[src/rtl/beagleg_pkg.sv]
// beagleg_pkg: shared step-sequencer state encoding and FIFO record layout
package beagleg_pkg;
    typedef enum logic [2:0] {IDLE, POP0, LAT0, POP1, LAT1, PULSE, DELAY} seq_state_t;
    localparam int MASK_IDX = 0;
    localparam int DELAY_IDX = 1;
    localparam int FIFO_RECORD_WORDS = 2;
endpackage

[src/rtl/step_sequencer_if.sv]
// step_sequencer_if: record FIFO read port between FIFO and step sequencer
interface step_sequencer_if #(parameter int WORD_SIZE = 8);
    logic                 fifo_empty;
    logic                 fifo_read_en;
    logic [WORD_SIZE-1:0] fifo_data;
    modport master (output fifo_read_en, input fifo_empty, input fifo_data);
    modport slave (input fifo_read_en, output fifo_empty, output fifo_data);
endinterface

[src/rtl/step_sequencer_tick_timer.sv]
// tick_timer: prescaled, loadable, non-wrapping down-counter; done flags the last counted cycle
module tick_timer #(parameter int CW = 16) (
    input  logic          clk,
    input  logic          rst_n,
    input  logic          load,
    input  logic [CW-1:0] cnt_val,
    input  logic [CW-1:0] div_val,
    input  logic          count,
    output logic          done
);
    logic [CW-1:0] cnt, pre, div_q;
    assign done = count && cnt == CW'(1) && pre == '0;
    // load count and prescale, then step the count once per div_q cycles until it reaches zero
    always_ff @(posedge clk or negedge rst_n)
        if (!rst_n) begin
            cnt <= '0;
            pre <= '0;
            div_q <= '0;
        end else if (load) begin
            cnt <= cnt_val;
            div_q <= div_val;
            pre <= div_val - CW'(1);
        end else if (count && cnt != '0) begin
            pre <= (pre == '0) ? div_q - CW'(1) : pre - CW'(1);
            cnt <= (pre == '0) ? cnt - CW'(1) : cnt;
        end
endmodule

[src/rtl/step_sequencer.sv]
// step_sequencer: pops 2-word motion records and emits timed step pulses followed by a delay
module step_sequencer import beagleg_pkg::*; #(
    parameter int WORD_SIZE    = 8,
    parameter int PULSE_CYCLES = 16,
    parameter int TICK_DIV     = 256
) (
    input  logic                 clk,
    input  logic                 rst_n,
    input  logic                 enable,
    step_sequencer_if.master     fifo,
    output logic [WORD_SIZE-1:0] step_out,
    output logic                 busy,
    output logic                 underrun,
    input  logic                 underrun_clr
);
    localparam int DW = WORD_SIZE + $clog2(TICK_DIV);
    localparam int PW = $clog2(PULSE_CYCLES + 1);
    localparam int CW = (DW > PW) ? DW : PW;
    seq_state_t state, state_nxt;
    logic [WORD_SIZE-1:0] mask_q, delay_q;
    logic tmr_load, tmr_count, tmr_done, ret, set_und;
    logic [CW-1:0] tmr_cnt, tmr_div;
    assign fifo.fifo_read_en = state == POP0 || state == POP1;
    assign busy = state != IDLE;
    assign tmr_count = state == PULSE || state == DELAY;
    assign tmr_load = state == LAT1 || (state == PULSE && tmr_done && delay_q != '0);
    assign tmr_cnt = (state == LAT1) ? CW'(PULSE_CYCLES) : CW'(delay_q);
    assign tmr_div = (state == LAT1) ? CW'(1) : CW'(TICK_DIV);
    tick_timer #(.CW(CW)) u_timer (
        .clk(clk), .rst_n(rst_n), .load(tmr_load), .cnt_val(tmr_cnt),
        .div_val(tmr_div), .count(tmr_count), .done(tmr_done)
    );
    // next state; end of record falls through to the idle check so a waiting record pops without a gap
    always_comb begin
        state_nxt = state;
        ret = 1'b0;
        set_und = 1'b0;
        case (state)
            IDLE:  state_nxt = (enable && !fifo.fifo_empty) ? POP0 : IDLE;
            POP0:  state_nxt = LAT0;
            LAT0: begin
                state_nxt = fifo.fifo_empty ? IDLE : POP1;
                set_und = fifo.fifo_empty && enable;
            end
            POP1:  state_nxt = LAT1;
            LAT1:  state_nxt = PULSE;
            PULSE: begin
                state_nxt = (tmr_done && delay_q != '0) ? DELAY : PULSE;
                ret = tmr_done && delay_q == '0;
            end
            DELAY: ret = tmr_done;
            default: state_nxt = IDLE;
        endcase
        if (ret) begin
            state_nxt = (enable && !fifo.fifo_empty) ? POP0 : IDLE;
            set_und = enable && fifo.fifo_empty;
        end
    end
    // state register
    always_ff @(posedge clk or negedge rst_n)
        if (!rst_n) state <= IDLE;
        else state <= state_nxt;
    // capture the mask and delay words the cycle after each pop
    always_ff @(posedge clk or negedge rst_n)
        if (!rst_n) begin
            mask_q <= '0;
            delay_q <= '0;
        end else begin
            if (state == LAT0) mask_q <= fifo.fifo_data;
            if (state == LAT1) delay_q <= fifo.fifo_data;
        end
    // pins driven from a register so all of them switch on the same edge
    always_ff @(posedge clk or negedge rst_n)
        if (!rst_n) step_out <= '0;
        else step_out <= (state_nxt == PULSE) ? mask_q : '0;
    // sticky underrun; a coincident set overrides the clear
    always_ff @(posedge clk or negedge rst_n)
        if (!rst_n) underrun <= 1'b0;
        else underrun <= set_und ? 1'b1 : (underrun_clr ? 1'b0 : underrun);
endmodule
[src/flat_wrapper.sv]
// flat-port wrapper written by rule: the top's interface ports become plain ports
module step_sequencer_flat import beagleg_pkg::*;
#(
    parameter int WORD_SIZE    = 8,
    parameter int PULSE_CYCLES = 16,
    parameter int TICK_DIV     = 256
)
  (clk, rst_n, enable, step_out, busy, underrun, underrun_clr, fifo_fifo_read_en, fifo_fifo_empty, fifo_fifo_data);
  step_sequencer_if #(.WORD_SIZE(WORD_SIZE)) fifo_i ();
  input  logic clk;
  input  logic rst_n;
  input  logic enable;
  output logic [WORD_SIZE-1:0] step_out;
  output logic busy;
  output logic underrun;
  input  logic underrun_clr;
  output wire logic [$bits(fifo_i.fifo_read_en)-1:0] fifo_fifo_read_en;
  input wire logic [$bits(fifo_i.fifo_empty)-1:0] fifo_fifo_empty;
  input wire logic [$bits(fifo_i.fifo_data)-1:0] fifo_fifo_data;
  assign fifo_fifo_read_en = fifo_i.fifo_read_en;
  assign fifo_i.fifo_empty = fifo_fifo_empty;
  assign fifo_i.fifo_data = fifo_fifo_data;
  step_sequencer #(.WORD_SIZE(WORD_SIZE), .PULSE_CYCLES(PULSE_CYCLES), .TICK_DIV(TICK_DIV)) u_core (.clk(clk), .rst_n(rst_n), .enable(enable), .fifo(fifo_i), .step_out(step_out), .busy(busy), .underrun(underrun), .underrun_clr(underrun_clr));
endmodule
[config.mk]
export PLATFORM = asap7
export DESIGN_NAME = step_sequencer_flat
export DESIGN_NICKNAME = d
export VERILOG_FILES = /design/src/rtl/beagleg_pkg.sv /design/src/rtl/step_sequencer_if.sv /design/src/rtl/step_sequencer_tick_timer.sv /design/src/rtl/step_sequencer.sv /design/src/flat_wrapper.sv
export SDC_FILE = /design/constraint.sdc
export NUM_CORES = 1
export LEC_CHECK = 0
export CAP_MARGIN = 20
export CORE_MARGIN = 1.5
export CORE_UTILIZATION = 45
export CORNER = BC
export CTS_BUF_LIST = BUFx4_ASAP7_75t_R
export CTS_CLUSTER_SIZE = 14
export DETAILED_ROUTE_END_ITERATION = 12
export DONT_BUFFER_PORTS = 1
export PLACE_DENSITY_LB_ADDON = 0.1
export SLEW_MARGIN = 20
export SYNTH_ARGS = -nofsm -noshare
export SYNTH_HDL_FRONTEND = slang
export SYNTH_SLANG_ARGS = --single-unit
[constraint.sdc]
# times in ps, capacitances in fF
create_clock -name clk -period 280 [get_ports clk]
set_input_delay 28 -clock clk [delete_from_list [all_inputs] [get_ports clk]]
set_output_delay 28 -clock clk [all_outputs]
set_load 10 [all_outputs]
==> out/metrics.cfg, run 1 <==
[status]
status=finished clean

[critical_path]
cp.arrival_ps=298
reg2reg_to=u_core.u_timer.pre[9]
end_kind=register
worstSetupPathType=register to register
worstPathMaxFanout=14
cpMaxStageDelayCell=DFFASRHQNx1
crit_path_max_incr_delay_ps=50
startpoint_type=register
r2r_cells=7
path_cells=AND4x2, AND5x2, AND5x2, AO21x2, BUFx6f, NOR2x1, XOR2x2
r2r_slack_ps=14
critPathRequiredTime_ps=313
cpMostUsedCell=AND5x2
r2r_start=u_core.u_timer.pre[6]

[routing]
viasPerCell=6.54
drc=0
wl_um=901
initialDrtViolationCount=123
wl_per_cell_um=1.78
firstDrtPassIters=3
ant_nets=0
vias=3305

[cts]
htreeDepth=3
cts_sinks=62
cts_tree=built
clk-insertion-delay-late_ps=46
cts_buffers=9
cts_resized=0
clk_pin_slew_ps=15
cts_buffer_depth=2
cts-root-buf=BUFx4

[pwr]
p_clk_share_pct=13.1
comb_power_share_pct=55.3
p_leak_nw=29.3
swShare_pct=43.9
power_frac_seq_pct=31.6
p_int_mw=0.954
peakVddDrop_v=0.0117
total_power_mw=1.70
p_per_area_nw_per_um2=29200
p_switching_mw=0.747

[finish]
final_cell_mix=DFFASRHQNx1, TIEHIx1, NOR2x1, BUFx2
num-fill-cells=564
regArea_sq_um=23.5
drive_above_1_share_pct=31.5
utilization_pct=54.2
finalInstanceArea_sq_um=58.3
area_growth_pct=17.4
multi_input_area_sq_um=23.8
diodes=0
nNetsFinal=437

[sta]
grt_setup_unrepaired=false
slew_viol_final=0
slew_headroom_pct=31.0
fin_crit_ps=266
setup_viol=0
fin_tns_setup_ps=0
tightest_slew_ps=221
finalHoldViolations=0
worst_clock_skew_ps=3.06
finalWorstSetupSlack_ps=14.5
max_freq_mhz=3770
period_share_pct=94.8

[hold_path]
hold_depth=3
min-delay-start=fifo_fifo_empty
hold_class=input port to register
hold_path_end=u_core.state[0]

[yosys]
syn_inst=321
yosysSeqAreaShare_pct=47.3
yosysWarnings=1
ys_ff_latch=62
netlist_area_sq_um=49.7
postSynthAreaPerCell_sq_um=0.155
synth_cell_types=33

[place]
gp_congestion=0.539
place_ws_ps=21.1
dpl-instance-area_sq_um=54.8
hpwl_um=651
portBuffers=0

[floorplanning]
die_w_um=13.5
core_area_sq_um=107
io_pins=24
dieArea_sq_um=182
rows=38
fp.dieH_um=13.5
start_util_pct=46.2

[global_routing]
grt_pass1_vias=3075
grt_first_pass_wirelength_um=1480
grt_max_degree=63
grt_use_total_pct=6.34
overflow=0

[flow_run]
max_cap_viol_count=0

==> repair_timing <==
| action | 4_1_cts | 5_1_grt |
|---|---|---|
| endpoints found under the setup margin | 0 | 0 |
| setup buffers | 0 | 0 |
| hold endpoints to repair | 80 | 0 |
| hold buffers | 28 | 0 |
==> power groups by stage <==
stage / combinational (mW) / clock, mW / sequential [mW]
2_1_floorplan: 0.821 / 0 / 0.530
3_3_place_gp: 0.891 / 0 / 0.544
5_1_grt: 0.979 / 0.239 / 0.545
4_1_cts: 0.940 / 0.228 / 0.538
6_report: 0.940 / 0.224 / 0.537
3_5_place_dp: 0.897 / 0 / 0.545
==> metal layers <==
metal	vias to the layer above	GRT usage [%]	routed length (um)
M4	17	1.36	54
M1	1255	-	-
M3	135	12.4	451
M7	-	0	0
M6	0	0	0
M2	1898	15.1	371
M5	0	2.29	23
==> worst max path at each step <==
| stage | start | end | slack (ps) | depth (start not counted) |
|---|---|---|---|---|
| after global routing | u_core.u_timer.pre[6] | u_core.u_timer.pre[9] | 9 | 7 |
| after CTS | u_core.u_timer.pre[6] | u_core.u_timer.pre[9] | 18 | 7 |
| final | u_core.u_timer.pre[6] | u_core.u_timer.pre[9] | 14 | 7 |
| after detailed placement | u_core.u_timer.pre[6] | u_core.u_timer.pre[9] | 21 | 7 |
| after floorplan | u_core.u_timer.pre[10] | u_core.u_timer.cnt[13] | 20 | 9 |
| after global placement | u_core.u_timer.pre[13] | u_core.u_timer.pre[9] | 23 | 7 |
==> layout make-up <==
cell class	count	area share (%)
Tie cell	62	4.65
Clock inverter	5	0.575
Multi-Input combinational cell	220	40.8
Inverter	26	1.98
Tap cell	76	3.80
Clock buffer	11	1.93
Timing Repair Buffer	43	5.95
Sequential cell	62	40.3
==> Yosys cell counts (all sizes together) <==
master	count	area, sq um
TIEHI	1	0.0437
OR3	10	0.919
AO21	27	2.39
INV	26	1.15
BUF	12	1.17
XOR2	7	1.12
AND5	6	1.22
OA211	8	0.933
AO32	2	0.233
AND4	17	1.87
AO31	1	0.233
OR2	3	0.262
AOI21	8	0.933
OAI21	8	0.933
XNOR2	8	1.30
OAI22	4	0.583
NOR2	29	2.54
AND3	24	2.10
OA21	9	0.919
AOI211	8	1.40
DFFASRHQN	62	23.5
AND2	23	2.22
NAND2	18	1.69
==> worst max-delay path, delay by kind of cell (launching register included) <==
| family | cells | cell delay, ps |
|---|---|---|
| DFF | 1 | 50 |
| xor gates and xnor gates | 1 | 26 |
| and+or+nand+nor | 4 | 119 |
| buffers and inverters | 1 | 22 |
| AOI/OAI and AO/OA | 1 | 30 |
==> sequential cells by signal, summed over array words and instances, names as in the netlist <==
| name | flops |
|---|---|
| u_core.u_timer.cnt | 16 |
| u_core.u_timer.pre | 16 |
| u_core.delay_q | 8 |
| u_core.mask_q | 8 |
| u_core.step_out | 8 |
| u_core.state | 3 |
| u_core.u_timer.div_q | 2 |
| u_core.underrun | 1 |
==> stage by stage <==
stage	instances	hold slack, ps
3_3_place_gp	461	12.6
3_5_place_dp	461	12.7
6_report	505	4.80
2_1_floorplan	382	11.1
4_1_cts	505	3.01
5_1_grt	505	3.02
==> cell families (layout without fill, tap and decap cells) <==
group                  count (synthesis)  after routing  synth area share [%]
other                                  1             62                0.0881
buffers and inverters                 38             85                  4.67
flip-flops                            62             62                  47.3
AO/OA/AOI/OAI                         75             75                  17.2
AND/OR/NAND/NOR                      130            130                  25.8
XOR/XNOR                              15             15                  4.87
No activity file was read; power rests on OpenSTA's default activity.
==> run 2: changes to the inputs <==
Settings changed: RECOVER_POWER set to 50, SLEW_MARGIN 20 to 40.
==> run 2 against run 1 <==
Net effect:
- die area unchanged
- register-to-register slack about the same
- largest power group unchanged
- non-clock buffer count stayed put
==> out/metrics.cfg, run 2 (synthesized netlist as in run 1, its figures left out) <==
[status]
status=finished clean

[sta]
worst_clock_skew_ps=3.06  ; unchanged
fin_tns_setup_ps=0  ; unchanged
period_share_pct=94.8  ; unchanged
max_freq_mhz=3770  ; unchanged
fin_crit_ps=266  ; unchanged
setup_viol=0  ; unchanged
tightest_slew_ps=221  ; -0.230 ps
finalHoldViolations=0  ; unchanged
grt_setup_unrepaired=false
slew_headroom_pct=31.0  ; +0.072 points
finalWorstSetupSlack_ps=14.5  ; unchanged
slew_viol_final=0  ; unchanged
hold_slack_ps=4.80  ; unchanged

[critical_path]
crit_path_max_incr_delay_ps=50  ; about the same
path_buf_inv=1  ; unchanged
worstSetupPathType=register to register
worstPathMaxFanout=14  ; unchanged
startpoint_type=register
r2r_start=u_core.u_timer.pre[6]
cpMaxStageDelayCell=DFFASRHQNx1
crit_family=simple AND/OR/NAND/NOR gates
end_kind=register
cp.arrival_ps=298  ; about the same
cpMostUsedCell=AND5x2
path_cells=AND4x2, AND5x2, AND5x2, AO21x2, BUFx6f, NOR2x1, XOR2x2
startpoint=u_core.u_timer.pre[6]
critPathRequiredTime_ps=313  ; about the same

[floorplanning]
io_pins=24  ; unchanged
die_w_um=13.5  ; unchanged
rows=38  ; unchanged
core_area_sq_um=107  ; unchanged
dieArea_sq_um=182  ; unchanged
fp.dieH_um=13.5  ; unchanged
start_util_pct=46.2  ; unchanged

[place]
place_ws_ps=21.1  ; unchanged
gp_congestion=0.539  ; unchanged
portBuffers=0  ; unchanged
dp_cells=461  ; unchanged
hpwl_um=651  ; unchanged
dpl-instance-area_sq_um=54.8  ; unchanged

[cts]
cts_buffers=9  ; unchanged
cts_buffer_depth=2  ; unchanged
cts-root-buf=BUFx4
cts_resized=0  ; unchanged
cts_sinks=62  ; unchanged
clk_pin_slew_ps=15  ; about the same
clk-insertion-delay-late_ps=46  ; about the same
postCtsHoldBufs=28  ; unchanged
postCtsSetupBuffers=0  ; unchanged
cts_tree=built
htreeDepth=3  ; unchanged

[routing]
drc=0  ; unchanged
viasPerCell=6.54  ; unchanged
wl_m4_um=54  ; unchanged
route.m3.wl_um=452  ; +0.22%
vias=3305  ; unchanged
initialDrtViolationCount=123  ; unchanged
firstDrtPassIters=3  ; unchanged
wl_per_cell_um=1.78  ; unchanged
ant_nets=0  ; unchanged
wl_m2_um=372  ; +0.27%
wl_um=901  ; unchanged

[finish]
final_cell_mix=DFFASRHQNx1, TIEHIx1, NOR2x1, BUFx2
utilization_pct=54.2  ; unchanged
num-fill-cells=566  ; +0.35%
finalInstanceArea_sq_um=58.3  ; unchanged
finalNonFillerCells=505  ; unchanged
area_growth_pct=17.4  ; unchanged
reg_top3=u_core.u_timer.cnt: 16 flops, u_core.u_timer.pre: 16 flops
drive_above_1_share_pct=31.5  ; unchanged
nNetsFinal=437  ; unchanged
multi_input_area_sq_um=23.8  ; unchanged
diodes=0  ; unchanged
regArea_sq_um=23.5  ; unchanged

[global_routing]
grt_max_degree=63  ; unchanged
overflow=0  ; unchanged
globalRoutem4Util_pct=1.36  ; unchanged
grt_first_pass_wirelength_um=1480  ; unchanged
grt.busiest_layer=M2
gr-usage-m2_pct=15.1  ; unchanged
use_m3_pct=12.4  ; unchanged
grt_pass1_vias=3075  ; unchanged
grt_use_total_pct=6.34  ; unchanged

[pwr]
p_int_mw=0.954  ; about the same
power_frac_seq_pct=31.6  ; about the same
p_switching_mw=0.747  ; about the same
comb_power_share_pct=55.3  ; about the same
total_power_mw=1.70  ; unchanged
p_per_area_nw_per_um2=29200  ; unchanged
p_leak_nw=29.3  ; unchanged
p_clk_share_pct=13.1  ; about the same
peakVddDrop_v=0.0117  ; unchanged
swShare_pct=43.9  ; about the same

[hold_path]
min-delay-start=fifo_fifo_empty
hold_class=input port to register

[flow_run]
max_cap_viol_count=0  ; unchanged

run 2: power groups by stage:
| stage | Sequential, mW | Clock (mW) | Combinational, mW |
|---|---|---|---|
| after floorplan | 0.530 | 0 | 0.821 |
| after global placement | 0.544 | 0 | 0.891 |
| after detailed placement | 0.545 | 0 | 0.897 |
| after CTS | 0.538 | 0.228 | 0.940 |
| after global routing | 0.545 | 0.239 | 0.979 |
| final | 0.537 | 0.224 | 0.940 |
run 2: per-layer routing:
metal	vias up	part of all wire (%)
M4	17	6.0
M1	1255	-
M7	-	0
M3	135	50
M2	1898	41
M6	0	0
M5	0	2.6
run 2: final cells by class:
| cell class | instances | area share [%] |
|---|---|---|
| multi-input combinational | 220 | 40.8 |
| sequential | 62 | 40.3 |
| timing repair buffer | 43 | 5.95 |
| tie | 62 | 4.65 |
| tap | 76 | 3.80 |
| inverter | 26 | 1.98 |
| clock buffer | 11 | 1.93 |
| clock inverter | 5 | 0.575 |
run 2: tightest hold or removal path: stages:
cell and delay [ps]:
INVx1 5, AND4x1 12, AO21x2 17
run 2: path summary, 6_finish.rpt:
| path | to | slack [ps] | depth (start not counted) |
|---|---|---|---|
| max | u_core.u_timer.pre[9] | 14 | 7 |
| max reg2reg | u_core.u_timer.pre[9] | 14 | 7 |
| min in group asynchronous | u_core.step_out[2] | 15 | 1 |
| min | u_core.state[0] | 5 | 3 |
| max in group asynchronous | u_core.u_timer.pre[11] | 210 | 1 |
| min reg2reg | u_core.u_timer.pre[12] | 38 | 1 |
==> run 3: changes to the inputs <==
Settings changed: ABC_AREA set to 1, PLACE_DENSITY set to 0.72, PLACE_DENSITY_LB_ADDON 0.1 to not set.
==> run 3 against run 2 <==
Net effect:
- non-clock buffer count increased by 31
- clock skew increased by 0.78 ps
- critical path depth increased by 5
- critical endpoint is now u_core.u_timer.cnt[3]
- critical path type unchanged
==> out/metrics.cfg, run 3 <==
[status]
status=finished clean

[sta]
hold_slack_ps=3.07  ; -1.73 ps
finalHoldViolations=0  ; unchanged
setup_viol=0  ; unchanged
worst_clock_skew_ps=3.83  ; +0.778 ps
max_freq_mhz=3660  ; -2.9%
tightest_slew_ps=208  ; -13.1 ps
slew_headroom_pct=35.1  ; +4.1 points
finalWorstSetupSlack_ps=6.46  ; -8.03 ps
period_share_pct=97.7  ; +2.9 points
slew_viol_final=0  ; unchanged
fin_crit_ps=274  ; +8.03 ps

[yosys]
synth_cell_types=34  ; +3.0%
postSynthAreaPerCell_sq_um=0.143  ; -7.8%
synth.top_cell.area_share_pct=44.8  ; -2.6 points
synthTopCellsByCount=NOR2x1, DFFASRHQNx1, INVx1
netlist_area_sq_um=52.5  ; +5.7%
yosysMostFrequentCell=NOR2x1
syn_inst=368  ; +15%
synth-async-reset-ratio_pct=100  ; unchanged
yosysWarnings=1  ; unchanged
synth-main-ff-cell=DFFASRHQNx1
yosys-top-cells-area=DFFASRHQNx1, NOR2x1, AO21x1
yosysSeqAreaShare_pct=44.8  ; -2.6 points
synth_area_leader_cell=DFFASRHQNx1
ys_ff_latch=62  ; unchanged

[global_routing]
grt_pass1_vias=3427  ; +11%
grt_first_pass_wirelength_um=1580  ; +7.0%
overflow=0  ; unchanged
grt_use_total_pct=6.22  ; -0.12 points
grt_max_degree=63  ; unchanged

[cts]
clk_pin_slew_ps=17  ; +2 ps
clk-insertion-delay-late_ps=48  ; +2 ps
cts_sinks=62  ; unchanged
cts_buffer_depth=2  ; unchanged
cts-root-buf=BUFx4
cts_tree=built
cts_buffers=9  ; unchanged
htreeDepth=3  ; unchanged

[finish]
utilization_pct=57.3  ; +3.0 points
reg_top3=u_core.u_timer.cnt: 16 flops, u_core.u_timer.pre: 16 flops
drive_above_1_share_pct=28.0  ; -3.5 points
final_cell_mix=NOR2x1, DFFASRHQNx1, TIEHIx1, INVx1, BUFx3
diodes=0  ; unchanged
finalNonFillerCells=589  ; +17%
nNetsFinal=519  ; +19%
area_growth_pct=23.4

[hold_path]
hold_class=input port to register

[place]
gp_congestion=0.533  ; -1.1%
place_ws_ps=-2.88  ; -23.9 ps
portBuffers=0  ; unchanged
dp_cells=525  ; +14%
hpwl_um=693  ; +6.4%

[pwr]
p_leak_nw=32.2  ; +10%
p_per_area_nw_per_um2=32200  ; +11%
peakVddDrop_v=0.0143  ; +22%
total_power_mw=2.09  ; +23%

[routing]
viasPerCell=6.16  ; -5.9%
wl_m2_um=359  ; -3.5%
drc=0  ; unchanged
wl_m4_um=78  ; +44%
vias=3628  ; +9.8%
ant_nets=0  ; unchanged
initialDrtViolationCount=48  ; -61%
firstDrtPassIters=3  ; unchanged
wl_per_cell_um=1.62  ; -9.2%
route.m3.wl_um=487  ; +7.7%
wl_um=954  ; +5.9%

[critical_path]
critPathRequiredTime_ps=314  ; +2 ps
worstPathMaxFanout=8  ; -6
cp.arrival_ps=308  ; +10 ps
end_kind=register
worstSetupPathType=register to register
startpoint_type=register

[floorplanning]
rows=39  ; +2.6%
start_util_pct=46.4  ; +0.20 points
fp.dieH_um=13.8  ; +2.2%
io_pins=24  ; unchanged
die_w_um=13.8  ; +2.2%
core_area_sq_um=113  ; +5.3%
dieArea_sq_um=190  ; +4.4%

[flow_run]
max_cap_viol_count=0  ; unchanged

run 3: changes by cell type in the layout (fill, tap and decap cells not counted), sizes merged, moves of 14 or more:
cell   previous run  this run
NAND2            18        35
AND4             17         3
NOR2             29        68
AND3             24         9
INV              31        57
BUF              54        83
run 3: logic make-up after synthesis:
group                  Yosys count  synth area share (%)
AND/OR/NAND/NOR                149                  27.6
AO/OA/AOI/OAI                   83                  17.3
flip-flops                      62                  44.8
buffers and inverters           58                  5.64
XOR/XNOR                        15                  4.61
other                            1                0.0833
run 3: where the power goes:
group | total (mW) | internal [mW] | switching (mW)
combinational | 1.31 | 0.553 | 0.754
sequential | 0.539 | 0.443 | 0.0958
clock | 0.243 | 0.0951 | 0.148
total | 2.09 | 1.09 | 0.998
run 3: per-stage QoR:
step	area (sq um)	setup TNS, ps
floorplan	55.2	0
global placement	59.1	0
detailed placement	59.1	-5.20
CTS	63.5	0
global route	64.8	-0.774
finish	64.8	0
run 3: final cells by class:
class | count | area (sq um)
fill | 565 | 48.3
multi-input combinational | 247 | 26.2
sequential | 62 | 23.5
timing repair buffer | 74 | 6.23
tie | 62 | 2.71
inverter | 50 | 2.32
tap | 78 | 2.27
clock buffer | 9 | 0.919
clock inverter | 7 | 0.671
run 3: repair_timing:
item / in CTS / in global routing
hold buffers: 29 / 0
setup endpoints to repair: 4 / 17
resized for setup: 2 / 6
setup buffers: 6 / 13
hold endpoints to repair: 80 / 0
pin swaps: 1 / 11
run 3: worst max-delay path, cell delays in order (launching register included):
cell         delay [ps]
DFFASRHQNx1          61
NOR3x1               26
OAI21x1              19
NOR2x2               12
NAND3x2              17
OAI21x1              19
BUFx3                18
BUFx3                19
NOR2x2               12
INVx2                 7
BUFx3                18
OAI22x1              10
AO21x1               15
run 3: per-layer routing:
layer	share of wire, %	GRT usage (%)	up-vias
M7	0	0	-
M6	0.31	0	0
M5	2.6	2.08	2
M4	8.2	1.57	22
M3	51	12.7	181
M2	38	14.0	2022
M1	-	-	1401
run 3: final timing paths:
path / startpoint / end / slack, ps / cells after the start
hold reg to reg: u_core.mask_q[4] / u_core.step_out[4] / 40 / 1
setup / recovery: u_core.state[1] / u_core.u_timer.cnt[3] / 6 / 12
setup reg to reg: u_core.state[1] / u_core.u_timer.cnt[3] / 6 / 12
min in group asynchronous: rst_n / u_core.u_timer.pre[2] / 17 / 1
hold / removal: fifo_fifo_empty / u_core.state[1] / 3 / 3
max in group asynchronous: rst_n / u_core.delay_q[0] / 221 / 1
